<file path="src/rtl/stream_pkg.sv">
// Shared types and helpers for the stream arbitration blocks.
package stream_pkg;

  typedef enum logic [0:0] {
    IDLE   = 1'b0,
    LOCKED = 1'b1
  } arb_state_e;

  // Index width that never collapses to zero bits.
  function automatic int clog2_min1(input int n);
    if (n <= 2) begin
      return 1;
    end else begin
      return $clog2(n);
    end
  endfunction

endpackage

</file>
<file path="src/rtl/rr_pick.sv">
// Rotate-priority encoder: first set request at or after ptr_i, wrapping modulo N.
module rr_pick
  import stream_pkg::*;
#(
  parameter  int N   = 4,
  localparam int IDW = clog2_min1(N)
) (
  input  logic [N-1:0]   req_i,
  input  logic [IDW-1:0] ptr_i,
  output logic [IDW-1:0] gnt_idx_o,
  output logic           any_o
);

  logic [IDW-1:0] pos_s;

  // Scan from the pointer and keep the first hit.
  always_comb begin
    gnt_idx_o = {IDW{1'b0}};
    any_o     = 1'b0;
    pos_s     = {IDW{1'b0}};
    for (int k = 0; k < N; k++) begin
      pos_s = IDW'((int'(ptr_i) + k) % N);
      if (!any_o && req_i[pos_s]) begin
        any_o     = 1'b1;
        gnt_idx_o = pos_s;
      end else begin
        gnt_idx_o = gnt_idx_o;
      end
    end
  end

endmodule

</file>
<file path="src/rtl/stream_rr_arbiter.sv">
// Packet-granular round-robin arbiter feeding one forward-registered output stage;
// each beat is tagged with its source index.
module stream_rr_arbiter
  import stream_pkg::*;
#(
  parameter  int N   = 4,
  parameter  int L   = 8,
  localparam int IDW = clog2_min1(N)
) (
  input  logic           clk,
  input  logic           rst,
  input  logic [N-1:0]   s_valid,
  output logic [N-1:0]   s_ready,
  input  logic [N*L-1:0] s_data,
  input  logic [N-1:0]   s_last,
  output logic           m_valid,
  input  logic           m_ready,
  output logic [L-1:0]   m_data,
  output logic           m_last,
  output logic [IDW-1:0] m_id
);

  arb_state_e     state_q, state_d;
  logic [IDW-1:0] ptr_q, ptr_d;
  logic [IDW-1:0] owner_q, owner_d;
  logic           m_valid_q, m_valid_d;
  logic [L-1:0]   m_data_q, m_data_d;
  logic           m_last_q, m_last_d;
  logic [IDW-1:0] m_id_q, m_id_d;

  logic [IDW-1:0] pick_idx_s;
  logic           pick_any_s;
  logic [IDW-1:0] sel_s;
  logic           cand_s;
  logic           load_s;
  logic           xfer_s;
  logic [L-1:0]   sel_data_s;
  logic           sel_last_s;
  logic [N-1:0]   s_ready_s;

  function automatic logic [IDW-1:0] next_idx(input logic [IDW-1:0] idx);
    if (idx == IDW'(N - 1)) begin
      return {IDW{1'b0}};
    end else begin
      return idx + IDW'(1);
    end
  endfunction

  rr_pick #(.N(N)) u_pick (
    .req_i     (s_valid),
    .ptr_i     (ptr_q),
    .gnt_idx_o (pick_idx_s),
    .any_o     (pick_any_s)
  );

  // Source selection and the upstream handshake.
  always_comb begin
    load_s = m_ready | ~m_valid_q;
    if (state_q == LOCKED) begin
      sel_s  = owner_q;
      cand_s = 1'b1;
    end else begin
      sel_s  = pick_idx_s;
      cand_s = pick_any_s;
    end

    sel_data_s = {L{1'b0}};
    sel_last_s = 1'b0;
    for (int i = 0; i < N; i++) begin
      if (sel_s == IDW'(i)) begin
        sel_data_s = s_data[i*L +: L];
        sel_last_s = s_last[i];
      end else begin
        sel_data_s = sel_data_s;
      end
    end

    // No beat is accepted while reset is held, so upstream never loses one.
    s_ready_s = {N{1'b0}};
    if (load_s && cand_s && rst) begin
      s_ready_s[sel_s] = 1'b1;
    end else begin
      s_ready_s = {N{1'b0}};
    end
    xfer_s = s_valid[sel_s] & s_ready_s[sel_s];
  end

  assign s_ready = s_ready_s;

  // Output-slice and arbitration next state.
  always_comb begin
    state_d   = state_q;
    ptr_d     = ptr_q;
    owner_d   = owner_q;
    m_valid_d = m_valid_q;
    m_data_d  = m_data_q;
    m_last_d  = m_last_q;
    m_id_d    = m_id_q;

    if (load_s) begin
      if (xfer_s) begin
        m_valid_d = 1'b1;
        m_data_d  = sel_data_s;
        m_last_d  = sel_last_s;
        m_id_d    = sel_s;
      end else begin
        m_valid_d = 1'b0;
      end
    end else begin
      m_valid_d = m_valid_q;
    end

    // ptr only advances at packet end, bounding how long a pending request waits.
    case (state_q)
      IDLE: begin
        if (xfer_s && sel_last_s) begin
          ptr_d = next_idx(sel_s);
        end else if (xfer_s) begin
          state_d = LOCKED;
          owner_d = sel_s;
        end else begin
          state_d = IDLE;
        end
      end
      LOCKED: begin
        if (xfer_s && sel_last_s) begin
          state_d = IDLE;
          ptr_d   = next_idx(owner_q);
        end else begin
          state_d = LOCKED;
        end
      end
      default: begin
        state_d = IDLE;
        ptr_d   = {IDW{1'b0}};
        owner_d = {IDW{1'b0}};
      end
    endcase
  end

  // State and output registers.
  always_ff @(posedge clk or negedge rst) begin
    if (!rst) begin
      state_q   <= IDLE;
      ptr_q     <= {IDW{1'b0}};
      owner_q   <= {IDW{1'b0}};
      m_valid_q <= 1'b0;
      m_data_q  <= {L{1'b0}};
      m_last_q  <= 1'b0;
      m_id_q    <= {IDW{1'b0}};
    end else begin
      state_q   <= state_d;
      ptr_q     <= ptr_d;
      owner_q   <= owner_d;
      m_valid_q <= m_valid_d;
      m_data_q  <= m_data_d;
      m_last_q  <= m_last_d;
      m_id_q    <= m_id_d;
    end
  end

  assign m_valid = m_valid_q;
  assign m_data  = m_data_q;
  assign m_last  = m_last_q;
  assign m_id    = m_id_q;

endmodule

</file>
<file path="config.mk">
export PLATFORM = asap7
export DESIGN_NAME = stream_rr_arbiter
export DESIGN_NICKNAME = d
export VERILOG_FILES = /design/src/rtl/stream_pkg.sv /design/src/rtl/rr_pick.sv /design/src/rtl/stream_rr_arbiter.sv
export SDC_FILE = /design/constraint.sdc
export NUM_CORES = 1
export LEC_CHECK = 0
export CAP_MARGIN = 15
export CORE_MARGIN = 2
export CORE_UTILIZATION = 62
export CORNER = BC
export DETAILED_ROUTE_END_ITERATION = 10
export DONT_BUFFER_PORTS = 1
export PLACE_DENSITY = 0.88
export SLEW_MARGIN = 40
export SYNTH_ARGS = -nofsm -noshare
export SYNTH_HDL_FRONTEND = slang
export SYNTH_SLANG_ARGS = --single-unit
</file>
<file path="constraint.sdc">
# times in ps, capacitances in fF
create_clock -name clk -period 280 [get_ports clk]
set_input_delay 28 -clock clk [delete_from_list [all_inputs] [get_ports clk]]
set_output_delay 28 -clock clk [all_outputs]
set_load 0.5 [all_outputs]
</file>
==> results.toml, run 1 <==
[sta]
finalCritPeriodShare = 0.965
fmax_mhz = 3700
rsz0062_at_grt = "false"
setup_ws_ps = 9.71
slew_violations = 0
max_slew_margin = 0.832
fin_crit_ps = 270
skew_ps = 2.99
hold_violations = 0
setup_tns_ps = 0
max_slew.worst_pin.slew_ps = 53.8
setup_viol = 0

[hold_path]
hp-class = "input port to flop"
min_delay_path_depth = 2

[route]
antenna_left = 0
drt_wl_total_um = 495
vias = 1596
first_iter_violations = 34
drt-pass1-iter-count = 2
drc = 0
wl_per_cell_um = 2.20
viasPerCell = 7.09

[critical_path]
setup.worst_path.class = "flop to flop"
end_kind = "flop"
path_max_fanout = 7
cp.depth = 10
worst_setup_path_start_kind = "flop"
path_buf_inv = 2
slowest_stage = "DFFASRHQNx1"
critPathMaxStageDelay_ps = 49
worstPathCellList = "BUFx3 -> OR3x1 -> AO21x1 -> AO21x1 -> AO21x2 -> AO221x1 -> OA211x2 -> BUFx3 -> OA211x2 -> AO21x2"
cp_data_required_time_ps = 309
path_delay_family = "compound AO/OA/AOI/OAI gates"
cp.arrival_ps = 299
r2r.worst_path.cells = 10

[floorplan]
dieArea_um2 = 91.6
num_rows = 20
start_util = 0.647
core_area_um2 = 29.7
die_width_um = 9.57
die_h_um = 9.57
io_pins = 59

[placement]
pre_cts_ws_ps = 1.82
hpwl_um = 402
place_congestion = 0.530
dpl_cell_area_um2 = 21.0
io_buffers = 0

[pwr]
peakVddDrop_mv = 15.5
pwr-share-seq = 0.243
power.switching_mw = 0.313
power_frac_comb = 0.695
p_total_mw = 0.767
powerDensity_nw_per_um2 = 35300
p_leak_nw = 11.5
p_sw_frac = 0.408
intPower_mw = 0.454
p_clk_frac = 0.062

[cts]
cts_buffer_depth = 2
clock-sinks = 17
htreeDepth = 1
cts_tree = "built"
cts_root_buffer = "BUFx2"
clk-insertion-delay-late_ps = 33
clk_pin_slew_worst_paths_ps = 22
numCtsBuffers = 3

[grt]
grt_pass1_vias = 1478
grt_remaining_overflow = 0
grt_use_total = 0.0641
grt_max_degree = 20
grt_pass1_wl_um = 746

[synthesis]
ys_seq_area_frac = 0.335
ys_seq_elements = 17
avgSynthCellArea_um2 = 0.119
synth.distinct_cells = 26
synth_area_um2 = 19.2
syn_inst = 161
yosys_warnings = 1

[layout]
area_growth_pct = 13.1
stdcell_area_um2 = 21.8
finalNetCount = 229
antenna_cells_inserted = 0
fillCellCount = 165
drive_above_1_share = 0.400

[flow_run]
drv_cap = 0

[outcome]
status = "complete, no violations"
## synth_stat cells
cell         number  area (um2)
AND2x2           28        2.45
AO21x1           23        2.01
INVx1            18       0.787
DFFASRHQNx1      17        6.44
OA211x2          11        1.28
OR3x1            10       0.875
BUFx2             8       0.583
OA21x2            7       0.714
AND3x1            6       0.525
AO21x2            5       0.510
OAI21x1           5       0.583
NAND2x1           4       0.350
AND4x1            2       0.204
AO221x1           2       0.292
INVx2             2       0.117
NOR2x1            2       0.175
OR5x1             2       0.233
AO32x1            1       0.117
AOI211x1          1       0.175
AOI21x1           1       0.117
BUFx6f            1       0.146
OA22x2            1       0.146
OR2x2             1      0.0875
OR4x1             1       0.102
TIEHIx1           1      0.0437
XNOR2x2           1       0.160
## worst paths after layout
check	start	to	slack, ps
worst min register to register	m_last	m_last	39
worst max-delay path	ptr_q[0]	m_data[4]	10
min in group asynchronous	rst	m_data[0]	11
worst max register to register	ptr_q[0]	m_data[4]	10
max in group asynchronous	rst	m_data[3]	257
worst min-delay path	s_valid[0]	m_id[0]	7
## power groups by stage
stage	registers, mW	logic (mW)	clock network (mW)
final	0.187	0.533	0.0476
after global routing	0.189	0.557	0.0503
after CTS	0.186	0.529	0.0476
after detailed placement	0.191	0.516	0
after global placement	0.189	0.506	0
after floorplan	0.188	0.465	0
## kinds of logic (layout without fill, tap and decap cells)
family | count (synthesis) | after routing | share of synthesized area
buf+inv | 29 | 37 | 0.0849
simple gates | 56 | 56 | 0.260
flops | 17 | 17 | 0.335
compound gates | 57 | 57 | 0.309
other cells | 1 | 17 | 0.00227
xor+xnor | 1 | 1 | 0.00834
## flip-flops by register name, summed over array words and instances (netlist names)
name / cells
m_data: 8
owner_q: 2
ptr_q: 2
m_valid: 1
state_q: 1
m_id: 2
m_last: 1
## cell type report
cell class	count	area, um2	area share
tie cells	17	0.744	0.0342
inverters	20	0.919	0.0422
clock buffers	4	0.292	0.0134
well taps	40	1.17	0.0536
flip-flops and latches	17	6.44	0.296
repair buffers	13	1.08	0.0496
multi-input cells	114	11.1	0.511
## metal layers
| metal | global-route usage | vias up | routed length (um) |
|---|---|---|---|
| M7 | 0 | - | 0 |
| M6 | 0 | 0 | 0 |
| M5 | 0.0321 | 0 | 48 |
| M4 | 0.0417 | 35 | 82 |
| M3 | 0.122 | 152 | 217 |
| M2 | 0.120 | 822 | 147 |
| M1 | - | 587 | - |
## through the flow
stage | std cells | hold WS (ps) | utilization
floorplan | 177 | 11.1 | -
global placement | 215 | 11.6 | 0.705
detailed placement | 215 | 11.6 | 0.705
CTS | 224 | 7.62 | 0.728
global route | 225 | 6.08 | 0.731
finish | 225 | 7.13 | 0.731
## placed cells by master, fill, tap and decap left out, drive strengths merged, types with 2 or more instances in the layout
| cell type | instances |
|---|---|
| NOR2 | 2 |
| OR5 | 2 |
| TIEHI | 17 |
| AO221 | 2 |
| AND3 | 6 |
| INV | 20 |
| OA211 | 11 |
| NAND2 | 4 |
| AND4 | 2 |
| AND2 | 28 |
| AO21 | 28 |
| OAI21 | 5 |
| OA21 | 7 |
| BUF | 17 |
| DFFASRHQN | 17 |
| OR3 | 10 |
## what timing repair did
item                                   in CTS  in global routing
pin swaps                                   0                  1
setup buffers                               1                  1
gates resized for setup                     1                  0
cloned                                      0                  0
endpoints found under the hold margin      18                  0
setup endpoints to repair                   3                  4
hold buffers                                4                  0
Power figures use the tool's default switching activity.
==> inputs of run 2 (changes only) <==
==> constraint.sdc (replaced) <==
# times in ps, capacitances in fF
create_clock -name clk -period 280 [get_ports clk]
set_input_delay 14 -clock clk [delete_from_list [all_inputs] [get_ports clk]]
set_output_delay 14 -clock clk [all_outputs]
set_load 0.5 [all_outputs]
==> results.toml, run 2 (synthesis results as in run 1) <==
[outcome]
status = "complete, no violations"

[sta]
finalCritPeriodShare = 0.969
slew_violations = 0
setup_viol = 0
skew_ps = 2.99
max_slew.worst_pin.slew_ps = 55.3
setup_ws_ps = 8.71
hold_slack_ps = 6.54
fin_crit_ps = 271
fmax_mhz = 3690
rsz0062_at_grt = "false"
hold_violations = 0
setup_tns_ps = 0
max_slew_margin = 0.827

[floorplan]
num_rows = 20
io_pins = 59
dieArea_um2 = 91.6
start_util = 0.647
core_area_um2 = 29.7
die_h_um = 9.57
die_width_um = 9.57

[layout]
antenna_cells_inserted = 0
layout_commonest_cell = "AND2x2"
area_growth_pct = 14.6
fillCellCount = 166
layout.cells.non_filler = 229
drive_above_1_share = 0.413
largest_register_ffs = 8
mostFrequentLayoutCells = "AND2x2 (28), AO21x1 (23), INVx1 (17), DFFASRHQNx1 (17), TIEHIx1 (17)"
regArea_um2 = 6.44
finalNetCount = 233
multi_input_area_um2 = 11.1

[pwr]
powerDensity_nw_per_um2 = 35000
peakVddDrop_mv = 15.5
p_total_mw = 0.772
p_leak_nw = 11.7

[hold_path]
min_from = "s_valid[2]"
holdPathEnd = "m_id[0]"
hp-class = "input port to flop"
min_delay_path_depth = 3

[route]
wl_per_cell_um = 2.18
dr.max_layer_used = "M5"
dr_wl_m4_um = 88
wl_m2_um = 141
antenna_left = 0
viasPerCell = 7.26
vias = 1662
drt-pass1-iter-count = 4
m3RoutedLength_um = 220
drc = 0
drt_wl_total_um = 499
first_iter_violations = 44

[critical_path]
path_delay_family = "compound AO/OA/AOI/OAI gates"
cp.depth = 10
r2r.worst_path.cells = 10
setup.worst_path.class = "flop to flop"
slowest_stage = "DFFASRHQNx1"
worstPathCellList = "BUFx3 -> OR3x1 -> AO21x1 -> AO21x1 -> AO21x2 -> AO221x1 -> OA211x2 -> BUFx3 -> OA211x2 -> AO21x2"
critPathMaxStageDelay_ps = 49
regToRegEndpoint = "m_data[4]"
path_buf_inv = 2
rrSetupSlack_ps = 9
r2r-start = "ptr_q[0]"
cp.arrival_ps = 301
end_kind = "flop"
cp_data_required_time_ps = 309
worst_setup_path_start_kind = "flop"
path_max_fanout = 7

[placement]
place_inst = 215
hpwl_um = 402
io_buffers = 0
place_congestion = 0.530
pre_cts_ws_ps = 1.82

[cts]
clk-insertion-delay-late_ps = 33
cts_buffer_depth = 2
clock-sinks = 17
htreeDepth = 1
clk_pin_slew_worst_paths_ps = 22
numCtsBuffers = 3
cts_tree = "built"
cts_root_buffer = "BUFx2"

[grt]
grt_pass1_wl_um = 756
grt_max_degree = 20
grt_pass1_vias = 1509
grt_use_total = 0.0649
grt_remaining_overflow = 0

[flow_run]
drv_cap = 0
## run 2: cell count changes in the layout (fill, tap and decap cells not counted)
cell,delta
BUFx2,+4
## run 2: power by group
part           switching [mW]  leakage (nW)  internal, mW  total (mW)
sequential             0.0285          1.98         0.158       0.187
combinational           0.257          9.54         0.280       0.537
clock                  0.0287         0.174        0.0191      0.0478
total                   0.314          11.7         0.458       0.772
## run 2: metal layers
layer,vias up,global-route usage
M6,0,0
M1,595,-
M2,854,0.119
M5,0,0.0317
M3,178,0.126
M7,-,0
M4,35,0.0440
## run 2: cell type report
type | instances | area share
clock buffer | 4 | 0.0132
timing repair buffer | 17 | 0.0622
multi-input combinational | 114 | 0.504
tie | 17 | 0.0337
inverter | 20 | 0.0417
tap | 40 | 0.0529
sequential | 17 | 0.292
## run 2: worst max-delay path by stage
stage	startpoint	endpoint	slack, ps
5_1_grt	ptr_q[0]	m_data[4]	6
3_5_place_dp	ptr_q[0]	m_data[4]	2
4_1_cts	ptr_q[0]	m_data[4]	5
2_1_floorplan	ptr_q[0]	m_data[0]	20
6_report	ptr_q[0]	m_data[4]	9
3_3_place_gp	ptr_q[0]	m_data[6]	11
## run 2: worst min-delay path: stages
cell	delay [ps]
AND4x1	19
AOI211x1	8
BUFx2	13
## run 2: through the flow
| step | util | instance area (um2) |
|---|---|---|
| 3_5_place_dp | 0.705 | 21.0 |
| 6_report | 0.741 | 22.0 |
| 4_1_cts | 0.738 | 22.0 |
| 3_3_place_gp | 0.705 | 21.0 |
| 5_1_grt | 0.741 | 22.0 |
| 2_1_floorplan | - | 19.9 |
## run 2: timing repair
item	CTS	global route
resized for setup	1	0
hold endpoints to repair	19	0
setup buffers	1	1
pin swaps	0	1
hold buffers	8	0
endpoints found under the setup margin	3	4
==> inputs of run 3 (changes only) <==
- CORE_MARGIN: 2 -> 2.5
- HOLD_SLACK_MARGIN: unset -> 15.0
==> results.toml, run 3 (synthesis results as in run 1) <==
[outcome]
status = "complete, no violations"

[sta]
hold_violations = 0
fmax_mhz = 3660
max_slew_margin = 0.824
slew_violations = 0
fin_crit_ps = 273
hold_slack_ps = 16.8
finalCritPeriodShare = 0.976
skew_ps = 1.54
max_slew.worst_pin.slew_ps = 56.3
setup_tns_ps = 0
rsz0062_at_grt = "false"
setup_viol = 0

[critical_path]
regToRegEndpoint = "m_data[6]"
path_delay_family = "compound AO/OA/AOI/OAI gates"
setup.worst_path.class = "flop to flop"
path_max_fanout = 6
worstPathCellList = "INVx2 -> OR3x1 -> AO21x1 -> AO21x1 -> AO21x2 -> AO221x1 -> OA211x2 -> BUFx2 -> OA211x2 -> AO21x2"
cp.arrival_ps = 305
path_buf_inv = 2
cp_data_required_time_ps = 312
slowest_stage = "DFFASRHQNx1"
r2r.worst_path.cells = 10
cp.depth = 10
rrSetupSlack_ps = 7
critPathMaxStageDelay_ps = 55
r2r-start = "ptr_q[0]"
end_kind = "flop"
worst_setup_path_start_kind = "flop"

[cts]
cts_root_buffer = "BUFx2"
numCtsBuffers = 3
clock-sinks = 17
cts_tree = "built"
htreeDepth = 1
clk-insertion-delay-late_ps = 33
cts_buffer_depth = 2
clk_pin_slew_worst_paths_ps = 24

[flow_run]
drv_cap = 0

[pwr]
p_leak_nw = 12.7
intPower_mw = 0.486
p_clk_frac = 0.085
power.switching_mw = 0.329
powerDensity_nw_per_um2 = 34700
p_sw_frac = 0.404
power_frac_comb = 0.684
peakVddDrop_mv = 16.7
pwr-share-seq = 0.231

[layout]
stdcell_area_um2 = 23.5
multi_input_area_um2 = 11.1
regArea_um2 = 6.44
mostFrequentLayoutCells = "AND2x2 (28), BUFx2 (28), AO21x1 (23)"
finalNetCount = 251
drive_above_1_share = 0.469
fillCellCount = 133
area_growth_pct = 22.1
largest_register_ffs = 8
antenna_cells_inserted = 0

[route]
wl_per_cell_um = 2.38
drt_wl_total_um = 583
first_iter_violations = 37
drc = 0
antenna_left = 0
drt-pass1-iter-count = 4
viasPerCell = 7.17
vias = 1756

[grt]
grt_remaining_overflow = 0
grt_pass1_vias = 1721
grt_use_total = 0.0617
grt_pass1_wl_um = 874
grt_max_degree = 20

[placement]
io_buffers = 0
place_congestion = 0.507
dpl_cell_area_um2 = 20.9
hpwl_um = 437

[floorplan]
die_h_um = 10.6
die_width_um = 10.6
io_pins = 59
dieArea_um2 = 112
core_area_um2 = 28.3
start_util = 0.681
num_rows = 19

[hold_path]
hp-class = "input port to async pin"
## run 3: cell count changes in the layout (fill, tap and decap cells not counted)
cell,delta
BUFx2,+16
BUFx12,+1
BUFx3,+1
INVx1,-1
INVx2,+1
## run 3: worst max path at each step
stage	startpoint	end	slack (ps)
6_report	ptr_q[0]	m_data[6]	7
5_1_grt	ptr_q[0]	m_data[3]	1
2_1_floorplan	ptr_q[0]	m_data[0]	20
4_1_cts	ptr_q[0]	m_data[2]	3
3_3_place_gp	ptr_q[0]	m_data[5]	8
3_5_place_dp	ptr_q[0]	m_data[6]	2
## run 3: power by group through the flow
| stage | Sequential, mW | Clock, mW | Combinational, mW |
|---|---|---|---|
| 3_3_place_gp | 0.190 | 0 | 0.503 |
| 4_1_cts | 0.187 | 0.0694 | 0.537 |
| 2_1_floorplan | 0.188 | 0 | 0.465 |
| 3_5_place_dp | 0.190 | 0 | 0.515 |
| 6_report | 0.188 | 0.0695 | 0.557 |
| 5_1_grt | 0.190 | 0.0719 | 0.579 |
## run 3: metal layers
layer  wire length (um)  vias up  GRT usage
M2                  156      892      0.109
M7                    0        -          0
M3                  248      187      0.112
M6                    0        0          0
M4                  116       44     0.0516
M1                    -      631          -
M5                   61        2     0.0336
## run 3: worst reg2reg max path, stage delays in order, from the launching register on
cell,delay (ps)
DFFASRHQNx1,55
INVx2,13
OR3x1,21
AO21x1,14
AO21x1,22
AO21x2,23
AO221x1,22
OA211x2,35
BUFx2,22
OA211x2,28
AO21x2,18
## run 3: per-stage QoR
step	std cells	power [mW]	utilization	setup slack, ps
after floorplan	177	0.653	-	20.4
after global placement	213	0.693	0.740	8.41
after detailed placement	213	0.705	0.740	2.31
after CTS	241	0.793	0.819	2.79
after global routing	245	0.841	0.831	1.01
final	245	0.815	0.831	6.86
## run 3: repair_timing
item | 4_1_cts | 5_1_grt
gates resized for setup | 1 | 1
hold buffers | 24 | 0
endpoints found under the setup margin | 4 | 4
pin swaps | 0 | 1
hold endpoints to repair | 30 | 0
setup buffers | 0 | 4
## run 3: final cells by class
| cell class | count | area share |
|---|---|---|
| clock buffer | 4 | 0.0192 |
| inverter | 20 | 0.0397 |
| multi-input combinational | 114 | 0.473 |
| sequential | 17 | 0.274 |
| tap | 38 | 0.0472 |
| tie | 17 | 0.0317 |
| timing repair buffer | 35 | 0.115 |
